## config.mk

```make
export PLATFORM = ihp-sg13g2
export DESIGN_NAME = pixel_stream_source
export DESIGN_NICKNAME = d
export VERILOG_FILES = /design/src/rtl/pixel_stream_source.sv
export SDC_FILE = /design/constraint.sdc
export NUM_CORES = 1
export LEC_CHECK = 0
export ABC_CLOCK_PERIOD_IN_PS = 1990
export BUFFER_PORTS_ARGS = -buffer_cell sg13g2_buf_2
export CAP_MARGIN = 20
export CORE_MARGIN = 20
export CORE_UTILIZATION = 53
export CTS_BUF_LIST = sg13g2_buf_8
export CTS_CLUSTER_SIZE = 5
export DETAILED_ROUTE_END_ITERATION = 12
export GPL_TIMING_DRIVEN = 1
export PLACE_DENSITY = 0.8
export SLEW_MARGIN = 0
export SYNTH_ARGS = -nofsm -noshare
export SYNTH_HDL_FRONTEND = slang
export SYNTH_SLANG_ARGS = --single-unit
```

## constraint.sdc

```tcl
create_clock -name Clk -period 1.99 [get_ports Clk]
set_input_delay 0.199 -clock Clk [delete_from_list [all_inputs] [get_ports Clk]]
set_output_delay 0.199 -clock Clk [all_outputs]
set_load 0.02 [all_outputs]
```

## src/rtl/pixel_stream_source.sv

```systemverilog
// pixel_stream_source
//   Raster-order pixel producer: reads one WIDTH x HEIGHT 8-bit frame from a
//   synchronous-read RAM and presents it as a pixel / pix_en stream with
//   row/col position and sof/eol/eof markers. A 2-entry skid buffer absorbs
//   downstream stalls so no pixel is lost or repeated.
//   Build option: define PIX_SRC_FLUSH_EN to append FLUSH_PIXELS zero pixels
//   after the last image pixel (drains the downstream line buffers).
module pixel_stream_source #(
  parameter int WIDTH        = 400,
  parameter int HEIGHT       = 300,
  parameter int ADDR_W       = 17,
  parameter int FLUSH_PIXELS = 802
) (
  input  logic              Clk,
  input  logic              Reset,
  input  logic              start,
  input  logic [ADDR_W-1:0] frame_base,
  output logic              mem_rd_en,
  output logic [ADDR_W-1:0] mem_addr,
  input  logic [7:0]        mem_rdata,
  input  logic              pix_ready,
  output logic [7:0]        pix_out,
  output logic              pix_en,
  output logic [15:0]       col,
  output logic [15:0]       row,
  output logic              sof,
  output logic              eol,
  output logic              eof,
  output logic              busy,
  output logic              done
);

  localparam logic [ADDR_W-1:0] LAST_IDX = ADDR_W'(WIDTH * HEIGHT - 1);
  localparam logic [15:0]       COL_LAST = 16'(WIDTH - 1);
  localparam logic [15:0]       ROW_LAST = 16'(HEIGHT - 1);

  // A zero-length flush is not a meaningful configuration.
  if (FLUSH_PIXELS < 1) begin : g_flush_pixels_check
    $error("FLUSH_PIXELS must be at least 1");
  end

  typedef enum logic [2:0] {
    ST_IDLE  = 3'd0,
    ST_READ  = 3'd1,
    ST_DRAIN = 3'd2,
`ifdef PIX_SRC_FLUSH_EN
    ST_FLUSH = 3'd4,
`endif
    ST_FIN   = 3'd3
  } state_t;

  state_t            state;
  state_t            state_nxt;
  logic [ADDR_W-1:0] base;        // frame_base captured at accepted start
  logic [ADDR_W-1:0] rd_idx;      // linear index of the next read
  logic              rd_valid;    // read issued last cycle: mem_rdata valid now
  logic [1:0]        skid_cnt;    // stored skid entries (0..2)
  logic [7:0]        slot0;       // skid head
  logic [7:0]        slot1;       // skid second entry
  logic [2:0]        occupancy;
  logic              has_data;
  logic              img_phase;
  logic              flush_phase;
  logic              img_xfer;
  logic              start_ok;
  logic [7:0]        head;
`ifdef PIX_SRC_FLUSH_EN
  localparam logic [15:0] FLUSH_LAST = 16'(FLUSH_PIXELS - 1);
  logic [15:0]       flush_cnt;
`endif

  assign start_ok  = (state == ST_IDLE) && start;
  assign img_phase = (state == ST_READ) || (state == ST_DRAIN);
`ifdef PIX_SRC_FLUSH_EN
  assign flush_phase = (state == ST_FLUSH);
`else
  assign flush_phase = 1'b0;
`endif

  // Skid/read bookkeeping and the visible head pixel (stored entry first,
  // otherwise the read data arriving this cycle).
  always_comb begin
    occupancy = {1'b0, skid_cnt} + {2'b00, rd_valid};
    has_data  = (skid_cnt != 2'd0) || rd_valid;
    if (skid_cnt != 2'd0) begin
      head = slot0;
    end else if (rd_valid) begin
      head = mem_rdata;
    end else begin
      head = 8'h00;
    end
  end

  // Stream, read and status outputs derived from state and skid contents.
  always_comb begin
    mem_rd_en = (state == ST_READ) && (occupancy < 3'd2);
    mem_addr  = base + rd_idx;
    img_xfer  = img_phase && has_data && pix_ready;
    pix_en    = img_xfer || (flush_phase && pix_ready);
    pix_out   = img_phase ? head : 8'h00;
    sof       = img_xfer && (row == 16'd0) && (col == 16'd0);
    eol       = img_xfer && (col == COL_LAST);
    eof       = img_xfer && (col == COL_LAST) && (row == ROW_LAST);
    busy      = (state != ST_IDLE) && (state != ST_FIN);
    done      = (state == ST_FIN);
  end

  // Next-state logic for the frame sequencer.
  always_comb begin
    state_nxt = state;
    case (state)
      ST_IDLE: begin
        if (start) state_nxt = ST_READ;
        else       state_nxt = ST_IDLE;
      end
      ST_READ: begin
        if (mem_rd_en && (rd_idx == LAST_IDX)) state_nxt = ST_DRAIN;
        else                                   state_nxt = ST_READ;
      end
      ST_DRAIN: begin
`ifdef PIX_SRC_FLUSH_EN
        if (eof) state_nxt = ST_FLUSH;
        else     state_nxt = ST_DRAIN;
`else
        if (eof) state_nxt = ST_FIN;
        else     state_nxt = ST_DRAIN;
`endif
      end
`ifdef PIX_SRC_FLUSH_EN
      ST_FLUSH: begin
        if (pix_en && (flush_cnt == FLUSH_LAST)) state_nxt = ST_FIN;
        else                                     state_nxt = ST_FLUSH;
      end
`endif
      ST_FIN:  state_nxt = ST_IDLE;
      default: state_nxt = ST_IDLE;
    endcase
  end

  // State register.
  always_ff @(posedge Clk) begin
    if (Reset) state <= ST_IDLE;
    else       state <= state_nxt;
  end

  // Read address generation and output position counters.
  always_ff @(posedge Clk) begin
    if (Reset) begin
      base     <= '0;
      rd_idx   <= '0;
      rd_valid <= 1'b0;
      col      <= 16'd0;
      row      <= 16'd0;
    end else begin
      rd_valid <= mem_rd_en;
      if (start_ok) begin
        base   <= frame_base;
        rd_idx <= '0;
        col    <= 16'd0;
        row    <= 16'd0;
      end else begin
        if (mem_rd_en) rd_idx <= rd_idx + {{(ADDR_W-1){1'b0}}, 1'b1};
        // Position advances per image transfer and holds on the last pixel.
        if (img_xfer && !eof) begin
          if (col == COL_LAST) begin
            col <= 16'd0;
            row <= row + 16'd1;
          end else begin
            col <= col + 16'd1;
          end
        end
      end
    end
  end

  // Two-entry skid buffer: arriving read data bypasses to the output when
  // the buffer is empty and the consumer takes it, otherwise it is stored.
  always_ff @(posedge Clk) begin
    if (Reset) begin
      skid_cnt <= 2'd0;
      slot0    <= 8'h00;
      slot1    <= 8'h00;
    end else begin
      case (skid_cnt)
        2'd0: begin
          if (rd_valid && !img_xfer) begin
            slot0    <= mem_rdata;
            skid_cnt <= 2'd1;
          end
        end
        2'd1: begin
          if (img_xfer) begin
            if (rd_valid) slot0 <= mem_rdata;
            else          skid_cnt <= 2'd0;
          end else if (rd_valid) begin
            slot1    <= mem_rdata;
            skid_cnt <= 2'd2;
          end
        end
        2'd2: begin
          if (img_xfer) begin
            slot0 <= slot1;
            if (rd_valid) slot1 <= mem_rdata;
            else          skid_cnt <= 2'd1;
          end
        end
        default: skid_cnt <= 2'd0;
      endcase
    end
  end

`ifdef PIX_SRC_FLUSH_EN
  // Count zero pixels delivered during the flush.
  always_ff @(posedge Clk) begin
    if (Reset) begin
      flush_cnt <= 16'd0;
    end else if (start_ok) begin
      flush_cnt <= 16'd0;
    end else if (flush_phase && pix_en) begin
      flush_cnt <= flush_cnt + 16'd1;
    end
  end
`endif

endmodule
```

==> impl_metrics.env, run 1 <==
export IMPL_status="finished with violations"
export IMPL_violations="max-fanout violations, negative setup slack"
export IMPL_critPathLaunchType="flop"
export IMPL_core_area_um2=17200
export IMPL_max_slew_margin_pct=87.4
export IMPL_vias=4761
export IMPL_drv_fanout=1
export IMPL_routedWlPerCell_um=21.5
export IMPL_drc_errors=0
export IMPL_grt_pass1_vias=4719
export IMPL_dieArea_um2=30300
export IMPL_drv_slew=0
export IMPL_p_per_area_nw_per_um2=323
export IMPL_arrival_ns=1.94
export IMPL_dr_wl_metal3_um=7000
export IMPL_tns_ns=-0.531
export IMPL_worst_ep_required_time_ns=1.79
export IMPL_path_clk_slew_ns=0.03
export IMPL_drt_first_iter_violations=328
export IMPL_cp_num_buf_inv=2
export IMPL_dp_hpwl_um=14200
export IMPL_cts_root_buf="buf_8"
export IMPL_grt_pass1_wl_um=30000
export IMPL_drtPass1Iterations=4
export IMPL_wl_metal4_um=490
export IMPL_ys_ff_latch=87
export IMPL_path_common_cell="o21ai_1"
export IMPL_worstHoldStart="Reset"
export IMPL_wl_um=18500
export IMPL_final_cell_mix="100 x buf_2, 87 x tiehi, 84 x dfrbpq_1"
export IMPL_io_pins=93
export IMPL_clk_path_buf_depth=2
export IMPL_fin_skew_ns=0.00733
export IMPL_avgSynthCellArea_um2=15.2
export IMPL_fin_hold_ws_ns=0.134
export IMPL_drtAntennaViolNets=0
export IMPL_die_w_um=174
export IMPL_num_rows=34
export IMPL_fmax_mhz=467
export IMPL_place_gp_congestion=0.531
export IMPL_crit_fanout=4
export IMPL_netlist_area_um2=9540
export IMPL_tapCellCount=0
export IMPL_ys_types=31
export IMPL_endpoint_kind="output port"
export IMPL_maxCapViolations=0
export IMPL_crit_cells=11
export IMPL_timing_final_ws_setup_ns=-0.151
export IMPL_synthCells=628
export IMPL_htree_levels=4
export IMPL_crit_path_max_incr_delay_ns=0.22
export IMPL_min_path_cells=2
export IMPL_path_delay_family="compound AO/OA/AOI/OAI gates"
export IMPL_slowest_stage="a221oi_1"
export IMPL_start_util_pct=55.4
export IMPL_place_area_um2=10900
export IMPL_critPathKind="flop to output port"
export IMPL_final_common_cell="buf_2"
export IMPL_synth_seq_area_share_pct=44.7
export IMPL_r2r_cells=9
export IMPL_grt_antenna_before_repair=0
export IMPL_grtUsageTotal_pct=8.34
export IMPL_cts_sinks=87
export IMPL_hold_viol=0
export IMPL_worst_pin_slew_ns=0.317
export IMPL_r2r_start="rd_valid"
export IMPL_cts_buffers=17
export IMPL_hold_buffers=0
export IMPL_viasPerCell=5.52
export IMPL_cp_cell_sequence="a22oi_1 -> buf_1 -> o21ai_1 -> nand3_1 -> a221oi_1 -> a21o_1 -> o21ai_1 -> a21o_1 -> o21ai_1 -> and4_1 -> buf_8"
export IMPL_die_h_um=174
export IMPL_critPathLaunch="base[1]"
export IMPL_design_area_um2=11800
export IMPL_portBuffers=92
export IMPL_p_leak_uw=0.401
export IMPL_grt_ovfl_total=0
export IMPL_syn2layout_area_growth_pct=23.2
export IMPL_n_antenna_cell=0
export IMPL_nets=884
export IMPL_hold_class="input port to flop"
export IMPL_metal2_length_um=11000
export IMPL_ir_drop_mv=5.96
export IMPL_setup_viol=7
export IMPL_synth_warnings=1
export IMPL_clkLatencyLatePin_ns=0.23
export IMPL_layout_min_cycle_time_ns=2.14
export IMPL_grt_max_degree=17
export IMPL_fin_crit_sh_pct=108
export IMPL_cts_tree="done"
export IMPL_rsz0062_at_grt="true"
export IMPL_drive_above_1_share_pct=16.1
[per-stage QoR]
step | utilization, % | setup slack [ns] | std cells | power [µW]
floorplan | - | 0.0173 | 714 | 2630
global placement | 63.1 | 0.140 | 793 | 2700
detailed placement | 63.1 | 0.0262 | 793 | 2710
CTS | 67.8 | -0.0701 | 865 | 3810
global route | 68.3 | -0.309 | 862 | 3910
finish | 68.3 | -0.151 | 862 | 3800
[path summary, 6_finish.rpt]
kind	to	slack [ns]
worst max-delay path	mem_addr[13]	-0.15
worst min-delay path	rd_valid	0.13
worst max register to register	rd_idx[16]	0.15
worst min register to register	slot0[0]	0.31
[state kept, by name, summed over array words and instances (netlist names)]
signal / cells
skid_cnt: 2
rd_idx: 17
slot0: 8
rd_valid: 1
row: 16
base: 17
slot1: 8
col: 16
state: 2
[cell usage after synthesis, drive strengths merged]
library cell  count  area [µm²]
a21oi            39         354
tiehi             1        7.26
nor2             83         602
nor3             24         218
a221oi            4        58.1
and4              8         116
mux2             17         308
and2             14         127
buf              50         405
nor4             16         207
o21ai            15         136
nand4            12         131
a22oi             4        43.4
nor2b            20         181
nand2b            3        27.2
inv              21         120
xnor2            46         668
nand3            29         263
a21o              5        63.5
and3              4        50.8
dfrbpq           87        4260
nand2            81         588
or3               2        25.4
or4               1        14.5
xor2             34         494
or2               8        72.6
[layout make-up]
type / count / area (µm²)
inverters: 21 / 122
tie cells: 87 / 631
flip-flops and latches: 87 / 4270
fillers: 845 / 5460
clock inverters: 9 / 49.0
repair buffers: 172 / 1450
clock buffers: 17 / 401
multi-input cells: 469 / 4840
[what timing repair did]
item / 4_1_cts / 5_1_grt
endpoints found under the setup margin: 6 / 17
resized for setup: 6 / 20
pin swaps: 7 / 13
setup buffers: 47 / 8
[cells by family after synthesis]
family / after synthesis / synth area share (%)
buf+inv: 71 / 5.50
flops: 87 / 44.7
other cells: 1 / 0.0761
compound gates: 67 / 6.86
xor+xnor: 80 / 12.2
mux: 17 / 3.23
simple gates: 305 / 27.5
[metal layers]
layer   share of wire, %  up-vias  GRT usage [%]
Metal5             0.038        -              0
Metal4               2.6        2          0.399
Metal3                38      119           11.1
Metal2                59     2112           23.4
Metal1                 -     2528              -
[where the power goes]
group	switching, µW	internal, µW	total [µW]
combinational	158	101	259
clock	465	636	1100
sequential	23.3	2420	2440
Note: power is estimated with default switching activity, not from simulation.
==> run 2: changes to the inputs <==
CELL_PAD_IN_SITES_DETAIL_PLACEMENT = 1   (was default)
CELL_PAD_IN_SITES_GLOBAL_PLACEMENT = 1   (was default)
CORE_UTILIZATION = 42   (was 53)
PLACE_DENSITY = default   (was 0.8)
PLACE_DENSITY_LB_ADDON = 0.1   (was default)
==> run 2 against run 1 <==
The run still ends with max-fanout violations, negative setup slack unresolved; fmax grew 1.3%; die area grew 20%; register-to-register slack is essentially flat; worst hold slack is essentially flat; global-route usage shrank 0.36 points; critical path type unchanged; largest cell class unchanged; largest power group unchanged.
==> impl_metrics.env, run 2 (synthesis gave the netlist of run 1 again) <==
export IMPL_status="finished with violations"
export IMPL_violations="max-fanout violations, negative setup slack"
export IMPL_worst_ep_required_time_ns=1.79
export IMPL_rr_endpoint="row[15]"
export IMPL_dieArea_um2=36400
export IMPL_n_antenna_cell=0
export IMPL_drc_errors=0
export IMPL_drv_slew=0
export IMPL_htree_levels=4
export IMPL_worst_pin_slew_ns=0.357
export IMPL_viasPerCell=5.41
export IMPL_r2r_start="col[11]"
export IMPL_critPathLaunch="base[1]"
export IMPL_p_sw_uw=658
export IMPL_grt_antenna_before_repair=0
export IMPL_place_gp_congestion=0.524
export IMPL_routedWlPerCell_um=24.3
export IMPL_hold_buffers=0
export IMPL_grt_pass1_vias=5034
export IMPL_maxCapViolations=0
export IMPL_grt_max_degree=17
export IMPL_hold_viol=0
export IMPL_r2r_cells=10
export IMPL_tapCellCount=0
export IMPL_p_seq_share_pct=63.9
export IMPL_nets=886
export IMPL_tns_ns=-0.461
export IMPL_reg2reg_slack_ns=0.15
export IMPL_arrival_ns=1.92
export IMPL_p_leak_uw=0.611
export IMPL_setup_viol=6
export IMPL_path_clk_slew_ns=0.03
export IMPL_final_cells=864
export IMPL_drt_first_iter_violations=227
export IMPL_wl_um=21000
export IMPL_fmax_mhz=473
export IMPL_rsz0062_at_grt="true"
export IMPL_timing_final_ws_setup_ns=-0.124
export IMPL_cts_tree="done"
export IMPL_die_h_um=191
export IMPL_start_util_pct=43.1
export IMPL_core_area_um2=22100
export IMPL_critPathLaunchType="flop"
export IMPL_comb_power_share_pct=7.0
export IMPL_grt_pass1_wl_um=33200
export IMPL_internal_power_uw=3150
export IMPL_layout_min_cycle_time_ns=2.11
export IMPL_dp_hpwl_um=16200
export IMPL_critPathKind="flop to output port"
export IMPL_vias=4670
export IMPL_biggestRegsByFlops="base x17, rd_idx x17"
export IMPL_p_per_area_nw_per_um2=324
export IMPL_portBuffers=92
export IMPL_num_rows=39
export IMPL_clk_path_buf_depth=2
export IMPL_cts_root_buf="buf_8"
export IMPL_io_pins=93
export IMPL_drv_fanout=1
export IMPL_fin_hold_ws_ns=0.134
export IMPL_cp_endpoint="mem_addr[13]"
export IMPL_clockPowerShare_pct=29.1
export IMPL_cts_sinks=87
export IMPL_switching_share_pct=17.3
export IMPL_drtPass1Iterations=4
export IMPL_final_cell_mix="101 x buf_2, 87 x tiehi, 84 x dfrbpq_1"
export IMPL_endpoint_kind="output port"
export IMPL_crit_fanout=4
export IMPL_drtAntennaViolNets=0
export IMPL_worstHoldStart="frame_base[2]"
export IMPL_fin_skew_ns=0.00548
export IMPL_fin_crit_sh_pct=106
export IMPL_cts_buffers=17
export IMPL_drive_above_1_share_pct=15.9
export IMPL_fillers=1587
export IMPL_syn2layout_area_growth_pct=23.4
export IMPL_clkLatencyLatePin_ns=0.23
export IMPL_grtUsageTotal_pct=7.98
export IMPL_ir_drop_mv=9.66
export IMPL_max_slew_margin_pct=85.7
export IMPL_place_inst=799
export IMPL_final_common_cell="buf_2"
export IMPL_die_w_um=191
export IMPL_hold_class="input port to flop"
export IMPL_grt_ovfl_total=0
-- run 2: worst min path at each step --
| stage | end | cells after the start |
|---|---|---|
| after floorplan | base[16] | 2 |
| after global placement | base[16] | 2 |
| after detailed placement | slot0[5] | 2 |
| after CTS | base[14] | 3 |
| after global routing | base[2] | 3 |
| final | base[2] | 3 |
-- run 2: metrics by stage --
step                      worst slack [ns]  utilization [%]  cell area (µm²)  power, µW
after global placement               0.110             49.3            10900       2710
after global routing                -0.326             53.2            11800       3940
after CTS                          -0.0975             52.6            11600       3840
final                               -0.124             53.2            11800       3810
after floorplan                     0.0173                -            10200       2630
after detailed placement            0.0110             49.3            10900       2720
-- run 2: final cells by class --
type                            count  area (µm²)  area share, %
Clock inverter                      9        49.0          0.416
Tie cell                           87         631           5.36
Timing Repair Buffer              174        1510           12.8
Sequential cell                    87        4270           36.2
Inverter                           21         120           1.02
Clock buffer                       17         401           3.40
Multi-Input combinational cell    469        4800           40.7
-- run 2: worst max-delay path, stage by stage (launching register included) --
cell	delay, ns
dfrbpq_2	0.20
a22oi_1	0.09
o21ai_1	0.18
buf_1	0.11
nand3_1	0.11
a221oi_1	0.21
a21o_2	0.18
o21ai_1	0.08
buf_2	0.11
a221oi_1	0.16
nor2_1	0.06
and4_1	0.10
buf_8	0.09
-- run 2: power groups by stage --
stage               Combinational (µW)  Clock (µW)  Sequential, µW
floorplan                          176           0            2450
global placement                   249           0            2460
detailed placement                 257           0            2460
CTS                                261        1140            2440
global route                       300        1200            2440
finish                             266        1110            2440
-- run 2: what timing repair did --
item                                    CTS  global route
setup buffers                            38            12
endpoints found under the setup margin    7            17
gates resized for setup                   6            17
pin swaps                                11            13
-- run 2: per-layer routing --
layer / track usage (%) / routed length (µm) / vias up
Metal1: - / - / 2528
Metal2: 21.6 / 12100 / 2073
Metal3: 11.5 / 8500 / 65
Metal4: 0.0863 / 356 / 4
Metal5: 0 / 8 / -
==> run 3: changes to the inputs <==
ABC_CLOCK_PERIOD_IN_PS = 2500   (was 1990)
CORE_UTILIZATION = 50   (was 42)
SETUP_SLACK_MARGIN = 0.02   (was default)
clock period = 2.5 ns   (was 1.99 ns; I/O delays follow)
==> run 3 against run 2 <==
Clock skew is 0.0053 ns higher; first-iteration DRC count is 19% lower; cell count shrank 6.0%; via count down 2.3%; clock power decreased by 21%; the run ends with max-fanout violations unresolved; sequential share of layout area is 1.6 points higher; non-clock buffer count fell by 52; sequential power fell by 20%; critical endpoint unchanged; routed wire length shrank 4.6%; critical path depth down 2.
==> impl_metrics.env, run 3 (synthesis gave the netlist of run 1 again) <==
export IMPL_rsz0062_at_grt="false"
export IMPL_grt_antenna_before_repair=0
export IMPL_crit_fanout=7
export IMPL_critPathKind="flop to output port"
export IMPL_cts_resized=0
export IMPL_grtUsageTotal_pct=8.88
export IMPL_max_slew_margin_pct=82.9
export IMPL_p_leak_uw=0.393
export IMPL_final_common_cell="buf_2"
export IMPL_drive_above_1_share_pct=13.9
export IMPL_hold_viol=0
export IMPL_worst_ep_required_time_ns=2.25
export IMPL_ff_latch_area_um2=4260
export IMPL_tns_ns=0
export IMPL_endpoint_kind="output port"
export IMPL_cts_tree="done"
export IMPL_status="finished with violations"
export IMPL_path_clk_slew_ns=0.03
export IMPL_clkLatencyLatePin_ns=0.23
export IMPL_tapCellCount=0
export IMPL_grt_ovfl_total=0
export IMPL_num_rows=35
export IMPL_wl_um=20000
export IMPL_multi_input_area_um2=4750
export IMPL_core_area_um2=18200
export IMPL_r2r_cells=10
export IMPL_htree_levels=4
export IMPL_min_path_cells=2
export IMPL_place_gp_congestion=0.513
export IMPL_n_antenna_cell=0
export IMPL_setup_viol=0
export IMPL_drt_first_iter_violations=185
export IMPL_drtAntennaViolNets=0
export IMPL_final_cell_mix="92 x buf_2, 87 x dfrbpq_1, 87 x tiehi"
export IMPL_layout_min_cycle_time_ns=2.29
export IMPL_grt_pass1_vias=4854
export IMPL_drv_slew=0
export IMPL_critPathLaunchType="flop"
export IMPL_syn2layout_area_growth_pct=18.0
export IMPL_die_w_um=178
export IMPL_drtPass1Iterations=4
export IMPL_routedWlPerCell_um=24.7
export IMPL_hold_buffers=0
export IMPL_drc_errors=0
export IMPL_drv_fanout=1
export IMPL_grt_max_degree=17
export IMPL_fin_crit_sh_pct=91.6
export IMPL_cts_sinks=87
export IMPL_grt_pass1_wl_um=32300
export IMPL_dp_hpwl_um=15900
export IMPL_p_per_area_nw_per_um2=268
export IMPL_fmax_mhz=437
export IMPL_viasPerCell=5.62
export IMPL_hold_class="input port to flop"
export IMPL_arrival_ns=2.04
export IMPL_vias=4562
export IMPL_dieArea_um2=31700
export IMPL_violations="max-fanout violations"
export IMPL_die_h_um=178
export IMPL_clk_path_buf_depth=2
export IMPL_power_uw=3020
export IMPL_ir_drop_mv=4.73
export IMPL_nets=834
export IMPL_cts_root_buf="buf_8"
export IMPL_fillers=1299
export IMPL_start_util_pct=52.4
export IMPL_worst_pin_slew_ns=0.429
export IMPL_portBuffers=92
export IMPL_biggestRegsByFlops="base x17, rd_idx x17"
export IMPL_post_cts_setup_buffers=0
export IMPL_fin_skew_ns=0.0107
export IMPL_io_pins=93
export IMPL_cts_buffers=17
export IMPL_maxCapViolations=0
[run 3: changes by cell type in the layout (fill, tap and decap cells not counted), sizes merged]
cell  delta
buf     -52
[run 3: stage by stage]
step | std cells | hold WS, ns | utilization (%) | worst slack (ns) | instance area [µm²]
6_report | 812 | 0.185 | 61.8 | 0.211 | 11300
5_1_grt | 812 | 0.149 | 61.8 | 0.0340 | 11300
4_1_cts | 812 | 0.172 | 61.8 | 0.228 | 11300
3_5_place_dp | 786 | 0.307 | 59.3 | 0.471 | 10800
3_3_place_gp | 786 | 0.298 | 59.3 | 0.507 | 10800
2_1_floorplan | 714 | 0.285 | - | 0.500 | 10200
[run 3: layout make-up]
class | instances | area share [%]
clock inverter | 9 | 0.435
multi-input combinational | 469 | 42.2
timing repair buffer | 122 | 9.34
inverter | 21 | 1.06
clock buffer | 17 | 3.56
tie | 87 | 5.61
sequential | 87 | 37.8
[run 3: final timing paths]
check | from | endpoint | slack (ns)
worst min register to register | slot0[0] | slot0[0] | 0.32
worst max-delay path | rd_idx[0] | mem_addr[13] | 0.21
worst max register to register | skid_cnt[0] | row[15] | 0.46
worst min-delay path | Reset | base[1] | 0.18
[run 3: worst max-delay path, cell delays in order, from the launching register on]
cell and delay, ns:
dfrbpq_1 0.25, a22oi_1 0.13, o21ai_1 0.19, nand3_1 0.16
a221oi_1 0.17, a21o_1 0.21, o21ai_1 0.20, a21o_1 0.19
o21ai_1 0.05, and4_1 0.16, buf_2 0.10
[run 3: power by group]
| part | switching [µW] | total (µW) | internal (µW) |
|---|---|---|---|
| Clock | 374 | 880 | 506 |
| Combinational | 125 | 201 | 76.1 |
| Sequential | 20.2 | 1940 | 1920 |
[run 3: routing by layer]
metal   routed length, µm  track usage [%]  share of wire (%)
Metal5                  0                0                  0
Metal4                248                0                1.2
Metal3               8010             12.7                 40
Metal2              11800             24.2                 59
